===== src/rtl/noc_pkg.sv =====
// Shared NoC router definitions: port indices, crossbar select encodings and
// scheduler state type used by all output-port schedulers.
package noc_pkg;

  typedef enum logic [2:0] {
    PORT_N = 3'd0,
    PORT_S = 3'd1,
    PORT_W = 3'd2,
    PORT_E = 3'd3,
    PORT_L = 3'd4
  } port_idx_t;

  localparam logic [2:0] CS_N    = 3'b000;
  localparam logic [2:0] CS_S    = 3'b001;
  localparam logic [2:0] CS_W    = 3'b010;
  localparam logic [2:0] CS_E    = 3'b011;
  localparam logic [2:0] CS_NONE = 3'b111;

  typedef enum logic {
    IDLE   = 1'b0,
    LOCKED = 1'b1
  } sched_state_t;

  // Request/grant vectors are ordered {n,s,w,e} = [3:0], so port index i lives in bit 3-i.
  function automatic logic [1:0] port_bit(input logic [1:0] idx);
    return 2'd3 - idx;
  endfunction

  // Highest set bit wins (N > S > W > E); returns a 2-bit port index.
  function automatic logic [1:0] pick_port(input logic [3:0] grant);
    if (grant[3])      return 2'd0;
    else if (grant[2]) return 2'd1;
    else if (grant[1]) return 2'd2;
    else               return 2'd3;
  endfunction

  function automatic logic [2:0] idx_to_cs(input logic [1:0] idx);
    case (idx)
      2'd0:    return CS_N;
      2'd1:    return CS_S;
      2'd2:    return CS_W;
      default: return CS_E;
    endcase
  endfunction

endpackage


===== src/rtl/noc_credit_counter.sv =====
// Downstream credit counter shared by the output-port schedulers.
// Saturates at MAX on an unmatched return and flags it as overflow.
module noc_credit_counter #(
  parameter int unsigned MAX = 4,
  parameter int unsigned W   = $clog2(MAX + 1)
) (
  input  logic         clk,
  input  logic         reset,
  input  logic         dec,
  input  logic         inc,
  output logic [W-1:0] cnt,
  output logic         nonzero,
  output logic         overflow
);

  logic [W-1:0] cnt_q;
  logic [W-1:0] cnt_d;

  assign overflow = inc && !dec && (cnt_q == W'(MAX));
  assign nonzero  = (cnt_q != '0);
  assign cnt      = cnt_q;

  always_comb begin
    cnt_d = cnt_q;
    if (dec && !inc)
      cnt_d = cnt_q - W'(1);
    else if (inc && !dec && !overflow)
      cnt_d = cnt_q + W'(1);
  end

  always_ff @(posedge clk) begin
    if (reset)
      cnt_q <= W'(MAX);
    else
      cnt_q <= cnt_d;
  end

endmodule


===== src/rtl/l_outport_sched.sv =====
// Local output-port scheduler: locks the local output to one input for a whole
// packet, drives the crossbar select, and tracks downstream credits.
module l_outport_sched
  import noc_pkg::*;
#(
  parameter int unsigned CREDITS_MAX = 4,
  parameter int unsigned CNT_W       = $clog2(CREDITS_MAX + 1)
) (
  input  logic             clk,
  input  logic             reset,
  input  logic [3:0]       rrp_grant_i,
  input  logic [3:0]       flit_valid_i,
  input  logic [3:0]       flit_tail_i,
  input  logic             credit_return_i,
  output logic [2:0]       cs_sel_o,
  output logic [3:0]       pop_o,
  output logic             out_valid_o,
  output logic             rr_change_order_o,
  output logic             rr_downstream_credit_o,
  output logic             busy_o,
  output logic [CNT_W-1:0] credit_cnt_o,
  output logic             err_o
);

  sched_state_t state_q, state_d;
  logic [1:0]   owner_q, owner_d;
  logic [1:0]   cand;
  logic [1:0]   sel_idx;
  logic         sel_vld;
  logic         send;
  logic         tail_sent;
  logic         multi_hot;
  logic         credit_nz;
  logic         credit_ovf;
  logic         chg_q;
  logic         err_q;

  noc_credit_counter #(
    .MAX (CREDITS_MAX),
    .W   (CNT_W)
  ) u_credit (
    .clk      (clk),
    .reset    (reset),
    .dec      (send),
    .inc      (credit_return_i),
    .cnt      (credit_cnt_o),
    .nonzero  (credit_nz),
    .overflow (credit_ovf)
  );

  always_comb begin
    state_d   = state_q;
    owner_d   = owner_q;
    sel_idx   = 2'd0;
    sel_vld   = 1'b0;
    send      = 1'b0;
    tail_sent = 1'b0;
    multi_hot = 1'b0;
    cand      = pick_port(rrp_grant_i);
    case (state_q)
      IDLE: begin
        multi_hot = ((rrp_grant_i & (rrp_grant_i - 4'd1)) != '0);
        sel_idx   = cand;
        send      = (|rrp_grant_i) && flit_valid_i[port_bit(cand)] && credit_nz;
        // In IDLE the select only points at an input when a flit actually moves.
        sel_vld   = send;
        if (send && !flit_tail_i[port_bit(cand)]) begin
          state_d = LOCKED;
          owner_d = cand;
        end
      end
      LOCKED: begin
        sel_idx = owner_q;
        sel_vld = 1'b1;
        send    = flit_valid_i[port_bit(owner_q)] && credit_nz;
        if (send && flit_tail_i[port_bit(owner_q)])
          state_d = IDLE;
      end
      default: state_d = IDLE;
    endcase
    tail_sent = send && flit_tail_i[port_bit(sel_idx)];
    // Combinational outputs are held quiet while reset is asserted.
    if (reset) begin
      send      = 1'b0;
      sel_vld   = 1'b0;
      tail_sent = 1'b0;
    end
  end

  assign cs_sel_o               = sel_vld ? idx_to_cs(sel_idx) : CS_NONE;
  assign pop_o                  = send ? (4'b1000 >> sel_idx) : '0;
  assign out_valid_o            = send;
  assign busy_o                 = (state_q == LOCKED);
  assign rr_downstream_credit_o = credit_nz;
  assign rr_change_order_o      = chg_q;
  assign err_o                  = err_q;

  always_ff @(posedge clk) begin
    if (reset) begin
      state_q <= IDLE;
      owner_q <= 2'd0;
      chg_q   <= 1'b0;
      err_q   <= 1'b0;
    end else begin
      state_q <= state_d;
      owner_q <= owner_d;
      chg_q   <= tail_sent;
      err_q   <= err_q | multi_hot | credit_ovf;
    end
  end

endmodule

===== config.mk =====
export PLATFORM = ihp-sg13g2
export DESIGN_NAME = l_outport_sched
export DESIGN_NICKNAME = d
export VERILOG_FILES = /design/src/rtl/noc_pkg.sv /design/src/rtl/noc_credit_counter.sv /design/src/rtl/l_outport_sched.sv
export SDC_FILE = /design/constraint.sdc
export NUM_CORES = 1
export LEC_CHECK = 0
export BUFFER_PORTS_ARGS = -buffer_cell sg13g2_buf_2
export CAP_MARGIN = 25
export CORE_UTILIZATION = 25
export DETAILED_ROUTE_END_ITERATION = 10
export PLACE_DENSITY = 0.48
export SLEW_MARGIN = 25
export SYNTH_ARGS = -nofsm -noshare
export SYNTH_HDL_FRONTEND = slang
export SYNTH_HIERARCHICAL = 1
export SYNTH_SLANG_ARGS = --single-unit

===== constraint.sdc =====
create_clock -name clk -period 1.4 [get_ports clk]
set_clock_uncertainty 0.2 [all_clocks]
set_input_delay 0.07 -clock clk [delete_from_list [all_inputs] [get_ports clk]]
set_output_delay 0.07 -clock clk [all_outputs]
set_load 0.02 [all_outputs]

==> flow_metrics.tcl, run 1 <==
set metrics [dict create \
    status "finished, violations left" \
    violations "hold timing, setup timing" \
    io_pins 30 \
    grt_setup_unrepaired "yes" \
    dpl.hpwl_um 2720 \
    yosysWarnings 4 \
    gp_congestion 0.510 \
    firstDrtPassIters 3 \
    worst-endpoint-arrival_ps 1210 \
    cts_tree "done" \
    antenna_left 0 \
    hold_viol 1 \
    cp.required_ps 1130 \
    p_leak_nw 212 \
    fin_util 0.379 \
    tap_cells 0 \
    metal2_length_um 1790 \
    p_per_area_mw_per_mm2 413 \
    slew_viol_final 0 \
    grt_usage 0.0405 \
    post-place-ws_ps -20.1 \
    coreArea_mm2 0.00527 \
    worstHoldPathType "in2reg" \
    area_growth_pct 45.5 \
    max_cap_viol_count 0 \
    setup_viol 9 \
    synth_cell_types 29 \
    num_vias 839 \
    yosysTopAreaCell "dfrbpq_1" \
    synth_commonest_cells "inv_1, dfrbpq_1, mux2_1, nand2b_1, nor2b_1" \
    yosysTopAreaCellShare 0.285 \
    grt_max_degree 9 \
    ff_latch_area_um2 399 \
    clk_latency_ps 160 \
    fanout_violations 0 \
    final_nets 178 \
    fmax_ghz 0.675 \
    hold_slack_ps -0.342 \
    row_count 19 \
    cts_made_buffers 3 \
    htree_levels 1 \
    end_kind "primary output" \
    post_drt_wl_per_cell_um 21.3 \
    drive_gt1_frac 0.333 \
    syn-mean-instance-area_um2 14.0 \
    num-fill-cells 365 \
    slew_headroom 0.931 \
    fp.dieW_um 109 \
    detail_route.vias_per_cell 5.18 \
    wl_metal4_um 28 \
    syn_inst 98 \
    netlist_area_mm2 0.00138 \
    drt_iter0_markers 82 \
    drc 0 \
    portBuffers 29 \
    yosys_register_bits 8 \
    final_cell_area_mm2 0.00200 \
    finalCritPeriodShare 1.06 \
    gr-total-overflow 0 \
    clk_path_buf_depth 2 \
    start_kind "flip-flop" \
    antennaDiodeCount 0 \
    criticalPathCategory "reg2out" \
    ys.flop_type "dfrbpq_1" \
    setup_slack_ps -80.5 \
    grt_pass1_vias 891 \
    placed_cell_area_mm2 0.00175 \
    cts.sinks 8 \
    ys_top_cells_by_area "dfrbpq_1, mux2_1, mux4_1" \
    wl_um 3450 \
    dr.max_layer_used "Metal4" \
    dieArea_mm2 0.0119 \
    timing.final.crit_period_ps 1480 \
    crit_fanout 5 \
    worst_pin_slew_ps 173 \
    max-vdd-ir-drop_mv 0.742 \
    root_buffer "buf_4" \
    dr_wl_metal3_um 1630 \
    start_util 0.261 \
    seq_area_frac_synth 0.285 \
    clk_pin_slew_ps 40 \
    multi_input_area_um2 900 \
    synth_most_common_cell "inv_1" \
    fp.dieH_um 109 \
    antenna_found_initial 0 \
    grt_pass1_wl_um 5500 \
]
worst max-delay path: stages (launching register included):
cell	delay [ps]
dfrbpq_2	190
nand2b_2	100
buf_1	80
nor2b_1	100
a22oi_1	80
and2_1	100
buf_2	120
nor4_2	150
buf_2	130
state kept, by name, indices dropped and copies added, names as in the netlist:
register,cells
busy_o,1
err_o,1
owner_q,2
rr_change_order_o,1
u_credit/cnt,3
stage by stage:
step	hold WS, ps	setup TNS, ps	total power, mW	instances
floorplan	-77.3	-626	0.543	104
global placement	32.5	-3.21	0.642	145
detailed placement	35.3	-31.7	0.644	145
CTS	8.56	-493	0.821	160
global route	38.2	-1650	0.874	162
finish	-0.342	-420	0.827	162
report_power, final:
group          total, mW  internal (mW)  switching [mW]
clock network      0.141         0.0864          0.0545
registers          0.361          0.346          0.0149
logic              0.325          0.161           0.164
layer usage:
metal	vias up	global-route usage
Metal1	471	-
Metal2	362	0.101
Metal3	6	0.0654
Metal4	0	0
Metal5	-	0
timing repair:
action	4_1_cts	5_1_grt
hold endpoints to repair	3	0
gates resized for setup	10	5
pin swaps	7	4
endpoints found under the setup margin	11	16
setup buffers	8	6
hold buffers	3	0
layout make-up:
cell class | count | share of cell area
clock buffers | 4 | 0.0254
repair buffers | 58 | 0.261
multi-input cells | 71 | 0.450
flip-flops and latches | 8 | 0.199
tie cells | 8 | 0.0290
inverters | 13 | 0.0354
placed cells by master (no fill, tap or decap), drive strengths merged:
| master | n |
|---|---|
| a21o | 1 |
| a21oi | 7 |
| a221oi | 4 |
| a22oi | 5 |
| and2 | 3 |
| and3 | 3 |
| buf | 59 |
| dfrbpq | 8 |
| dlygate4sd3 | 3 |
| inv | 13 |
| mux2 | 7 |
| mux4 | 2 |
| nand2 | 1 |
| nand2b | 7 |
| nand3 | 2 |
| nand3b | 2 |
| nor2 | 8 |
| nor2b | 8 |
| nor3 | 3 |
| nor4 | 4 |
| o21ai | 2 |
| or2 | 1 |
| tiehi | 8 |
| xor2 | 1 |
cells by family after synthesis:
logic type             after synthesis  synth area share
multiplexers                         9             0.148
other                                2            0.0106
buffers and inverters               17            0.0950
XOR/XNOR                             1            0.0106
flip-flops                           8             0.285
AND/OR/NAND/NOR                     42             0.297
AO/OA/AOI/OAI                       19             0.154
path summary, 6_finish.rpt:
kind / startpoint / end / slack (ps) / cells after the start
setup / recovery: u_credit/cnt[2]$_SDFFE_PP1P_ / pop_o[3] / -80 / 8
hold / removal: rrp_grant_i[1] / err_o$_SDFF_PP0_ / -0.3 / 3
setup reg to reg: u_credit/cnt[0]$_SDFFE_PP0P_ / u_credit/cnt[0]$_SDFFE_PP0P_ / -50 / 10
hold reg to reg: err_o$_SDFF_PP0_ / err_o$_SDFF_PP0_ / 130 / 2
Note: power is estimated with default switching activity, not from simulation.
==> run 2, diff against run 1 <==
--- a/config.mk
+++ b/config.mk
@@ -10,6 +10,7 @@
 export CORE_UTILIZATION = 25
 export DETAILED_ROUTE_END_ITERATION = 10
 export PLACE_DENSITY = 0.48
+export RECOVER_POWER = 50
 export SLEW_MARGIN = 25
 export SYNTH_ARGS = -nofsm -noshare
 export SYNTH_HDL_FRONTEND = slang
==> run 2 against run 1 <==
Compared with the run above:
- the run still ends with hold timing, setup timing unresolved
- die area unchanged
- routed wire length decreased by 0.23%
- final cell count unchanged
- sequential power about the same
- setup slack improved by 1.0 ps
- largest cell class unchanged
==> flow_metrics.tcl, run 2 (same netlist as run 1, synthesis figures left out) <==
set metrics [dict create \
    status "finished, violations left" \
    violations "hold timing, setup timing" \
    worst_pin_slew_ps 173 \
    p_per_area_mw_per_mm2 413 \
    fin_tns_setup_ps -413 \
    hold_slack_ps -0.367 \
    criticalPathCategory "reg2out" \
    post-place-ws_ps -20.1 \
    coreArea_mm2 0.00527 \
    fmax_ghz 0.676 \
    gp_congestion 0.510 \
    setup_viol 9 \
    fanout_violations 0 \
    root_buffer "buf_4" \
    io_pins 30 \
    cts_tree "done" \
    slew_headroom 0.931 \
    worstHoldPathType "in2reg" \
    min_from "rrp_grant_i[1]" \
    num_vias 839 \
    grt_pass1_wl_um 5500 \
    cts.sinks 8 \
    drc 0 \
    r2r_end "u_credit/cnt[0]$_SDFFE_PP0P_" \
    fp.dieH_um 109 \
    cp.required_ps 1130 \
    gr-total-overflow 0 \
    grt_usage 0.0405 \
    detail_route.vias_per_cell 5.18 \
    htree_levels 1 \
    firstDrtPassIters 3 \
    r2r-start "u_credit/cnt[0]$_SDFFE_PP0P_" \
    clk_pin_slew_ps 40 \
    hold_viol 1 \
    use_metal3 0.0654 \
    fp.dieW_um 109 \
    antenna_found_initial 0 \
    worst-endpoint-arrival_ps 1210 \
    final_nets 178 \
    drt_iter0_markers 89 \
    grt_use_metal2 0.101 \
    clk_latency_ps 160 \
    p_leak_nw 213 \
    cts_made_buffers 3 \
    dp.cells 145 \
    portBuffers 29 \
    fin_cells 162 \
    max_cap_viol_count 0 \
    largest_reg_flops 3 \
    final_common_cell "buf_2" \
    max-vdd-ir-drop_mv 0.741 \
    r2r_slack_ps -50 \
    row_count 19 \
    min_delay_path_depth 3 \
    mostFrequentLayoutCells "buf_2, buf_1, inv_1" \
    area_growth_pct 45.0 \
    dpl.hpwl_um 2720 \
    antennaDiodeCount 0 \
    fin_util 0.378 \
    grt_pass1_vias 891 \
    antenna_left 0 \
    dieArea_mm2 0.0119 \
    start_util 0.261 \
    drive_gt1_frac 0.309 \
    rr_worst_depth 10 \
    start_kind "flip-flop" \
    crit_fanout 5 \
    timing.final.crit_period_ps 1480 \
    grt.busiest_layer "Metal2" \
    setup_slack_ps -79.5 \
    grt_max_degree 9 \
    grt_use_metal4 0 \
    tap_cells 0 \
    hold_end "err_o$_SDFF_PP0_" \
    clk_path_buf_depth 2 \
    finalCritPeriodShare 1.06 \
    slew_viol_final 0 \
    grt_setup_unrepaired "yes" \
    post_drt_wl_per_cell_um 21.3 \
    end_kind "primary output" \
    wl_um 3440 \
]
## run 2: changes by cell type in the layout (fill, tap and decap cells not counted)
cell,previous run,this run
buf_1,23,27
buf_2,32,28
## run 2: worst max-delay path: stages, from the launching register on
cell and delay (ps):
dfrbpq_2 190, nand2b_2 90, buf_1 80, nor2b_1 100
a22oi_1 80, and2_1 100, buf_2 120, nor4_2 150
buf_2 130
## run 2: worst max-delay path by stage
stage,start,to,slack (ps),cells past startpoint
2_1_floorplan,u_credit/cnt[0]$_SDFFE_PP0P_,u_credit/cnt[2]$_SDFFE_PP1P_,-220,10
3_3_place_gp,u_credit/cnt[0]$_SDFFE_PP0P_,u_credit/cnt[0]$_SDFFE_PP0P_,-3,9
3_5_place_dp,u_credit/cnt[0]$_SDFFE_PP0P_,u_credit/cnt[2]$_SDFFE_PP1P_,-20,9
4_1_cts,u_credit/cnt[0]$_SDFFE_PP0P_,u_credit/cnt[0]$_SDFFE_PP0P_,-60,10
5_1_grt,u_credit/cnt[2]$_SDFFE_PP1P_,u_credit/cnt[0]$_SDFFE_PP0P_,-190,9
6_report,u_credit/cnt[2]$_SDFFE_PP1P_,pop_o[3],-80,8
## run 2: routing by layer
metal	wire, um	share of wire
Metal3	1620	0.47
Metal5	0	0
Metal4	28	0.0081
Metal2	1790	0.52
## run 2: area by class of cell
class | instances | area, um2
inverters | 13 | 70.8
fillers | 367 | 3280
flip-flops and latches | 8 | 399
repair buffers | 58 | 515
clock buffers | 4 | 50.8
multi-input cells | 71 | 900
tie cells | 8 | 58.1
## run 2: timing repair
action	in CTS	in global routing
setup endpoints to repair	11	16
endpoints found under the hold margin	3	0
hold buffers	3	0
resized for setup	10	5
gates cloned	0	0
pin swaps	7	4
setup buffers	8	6
## run 2: power breakdown
part	internal [mW]	switching (mW)
clock	0.0864	0.0545
combinational	0.158	0.163
sequential	0.346	0.0147
## run 2: through the flow
stage / power, mW / instance area, um2
after floorplan: 0.543 / 1430
after global placement: 0.642 / 1750
after detailed placement: 0.644 / 1750
after CTS: 0.821 / 1980
final: 0.823 / 1990
after global routing: 0.871 / 1990
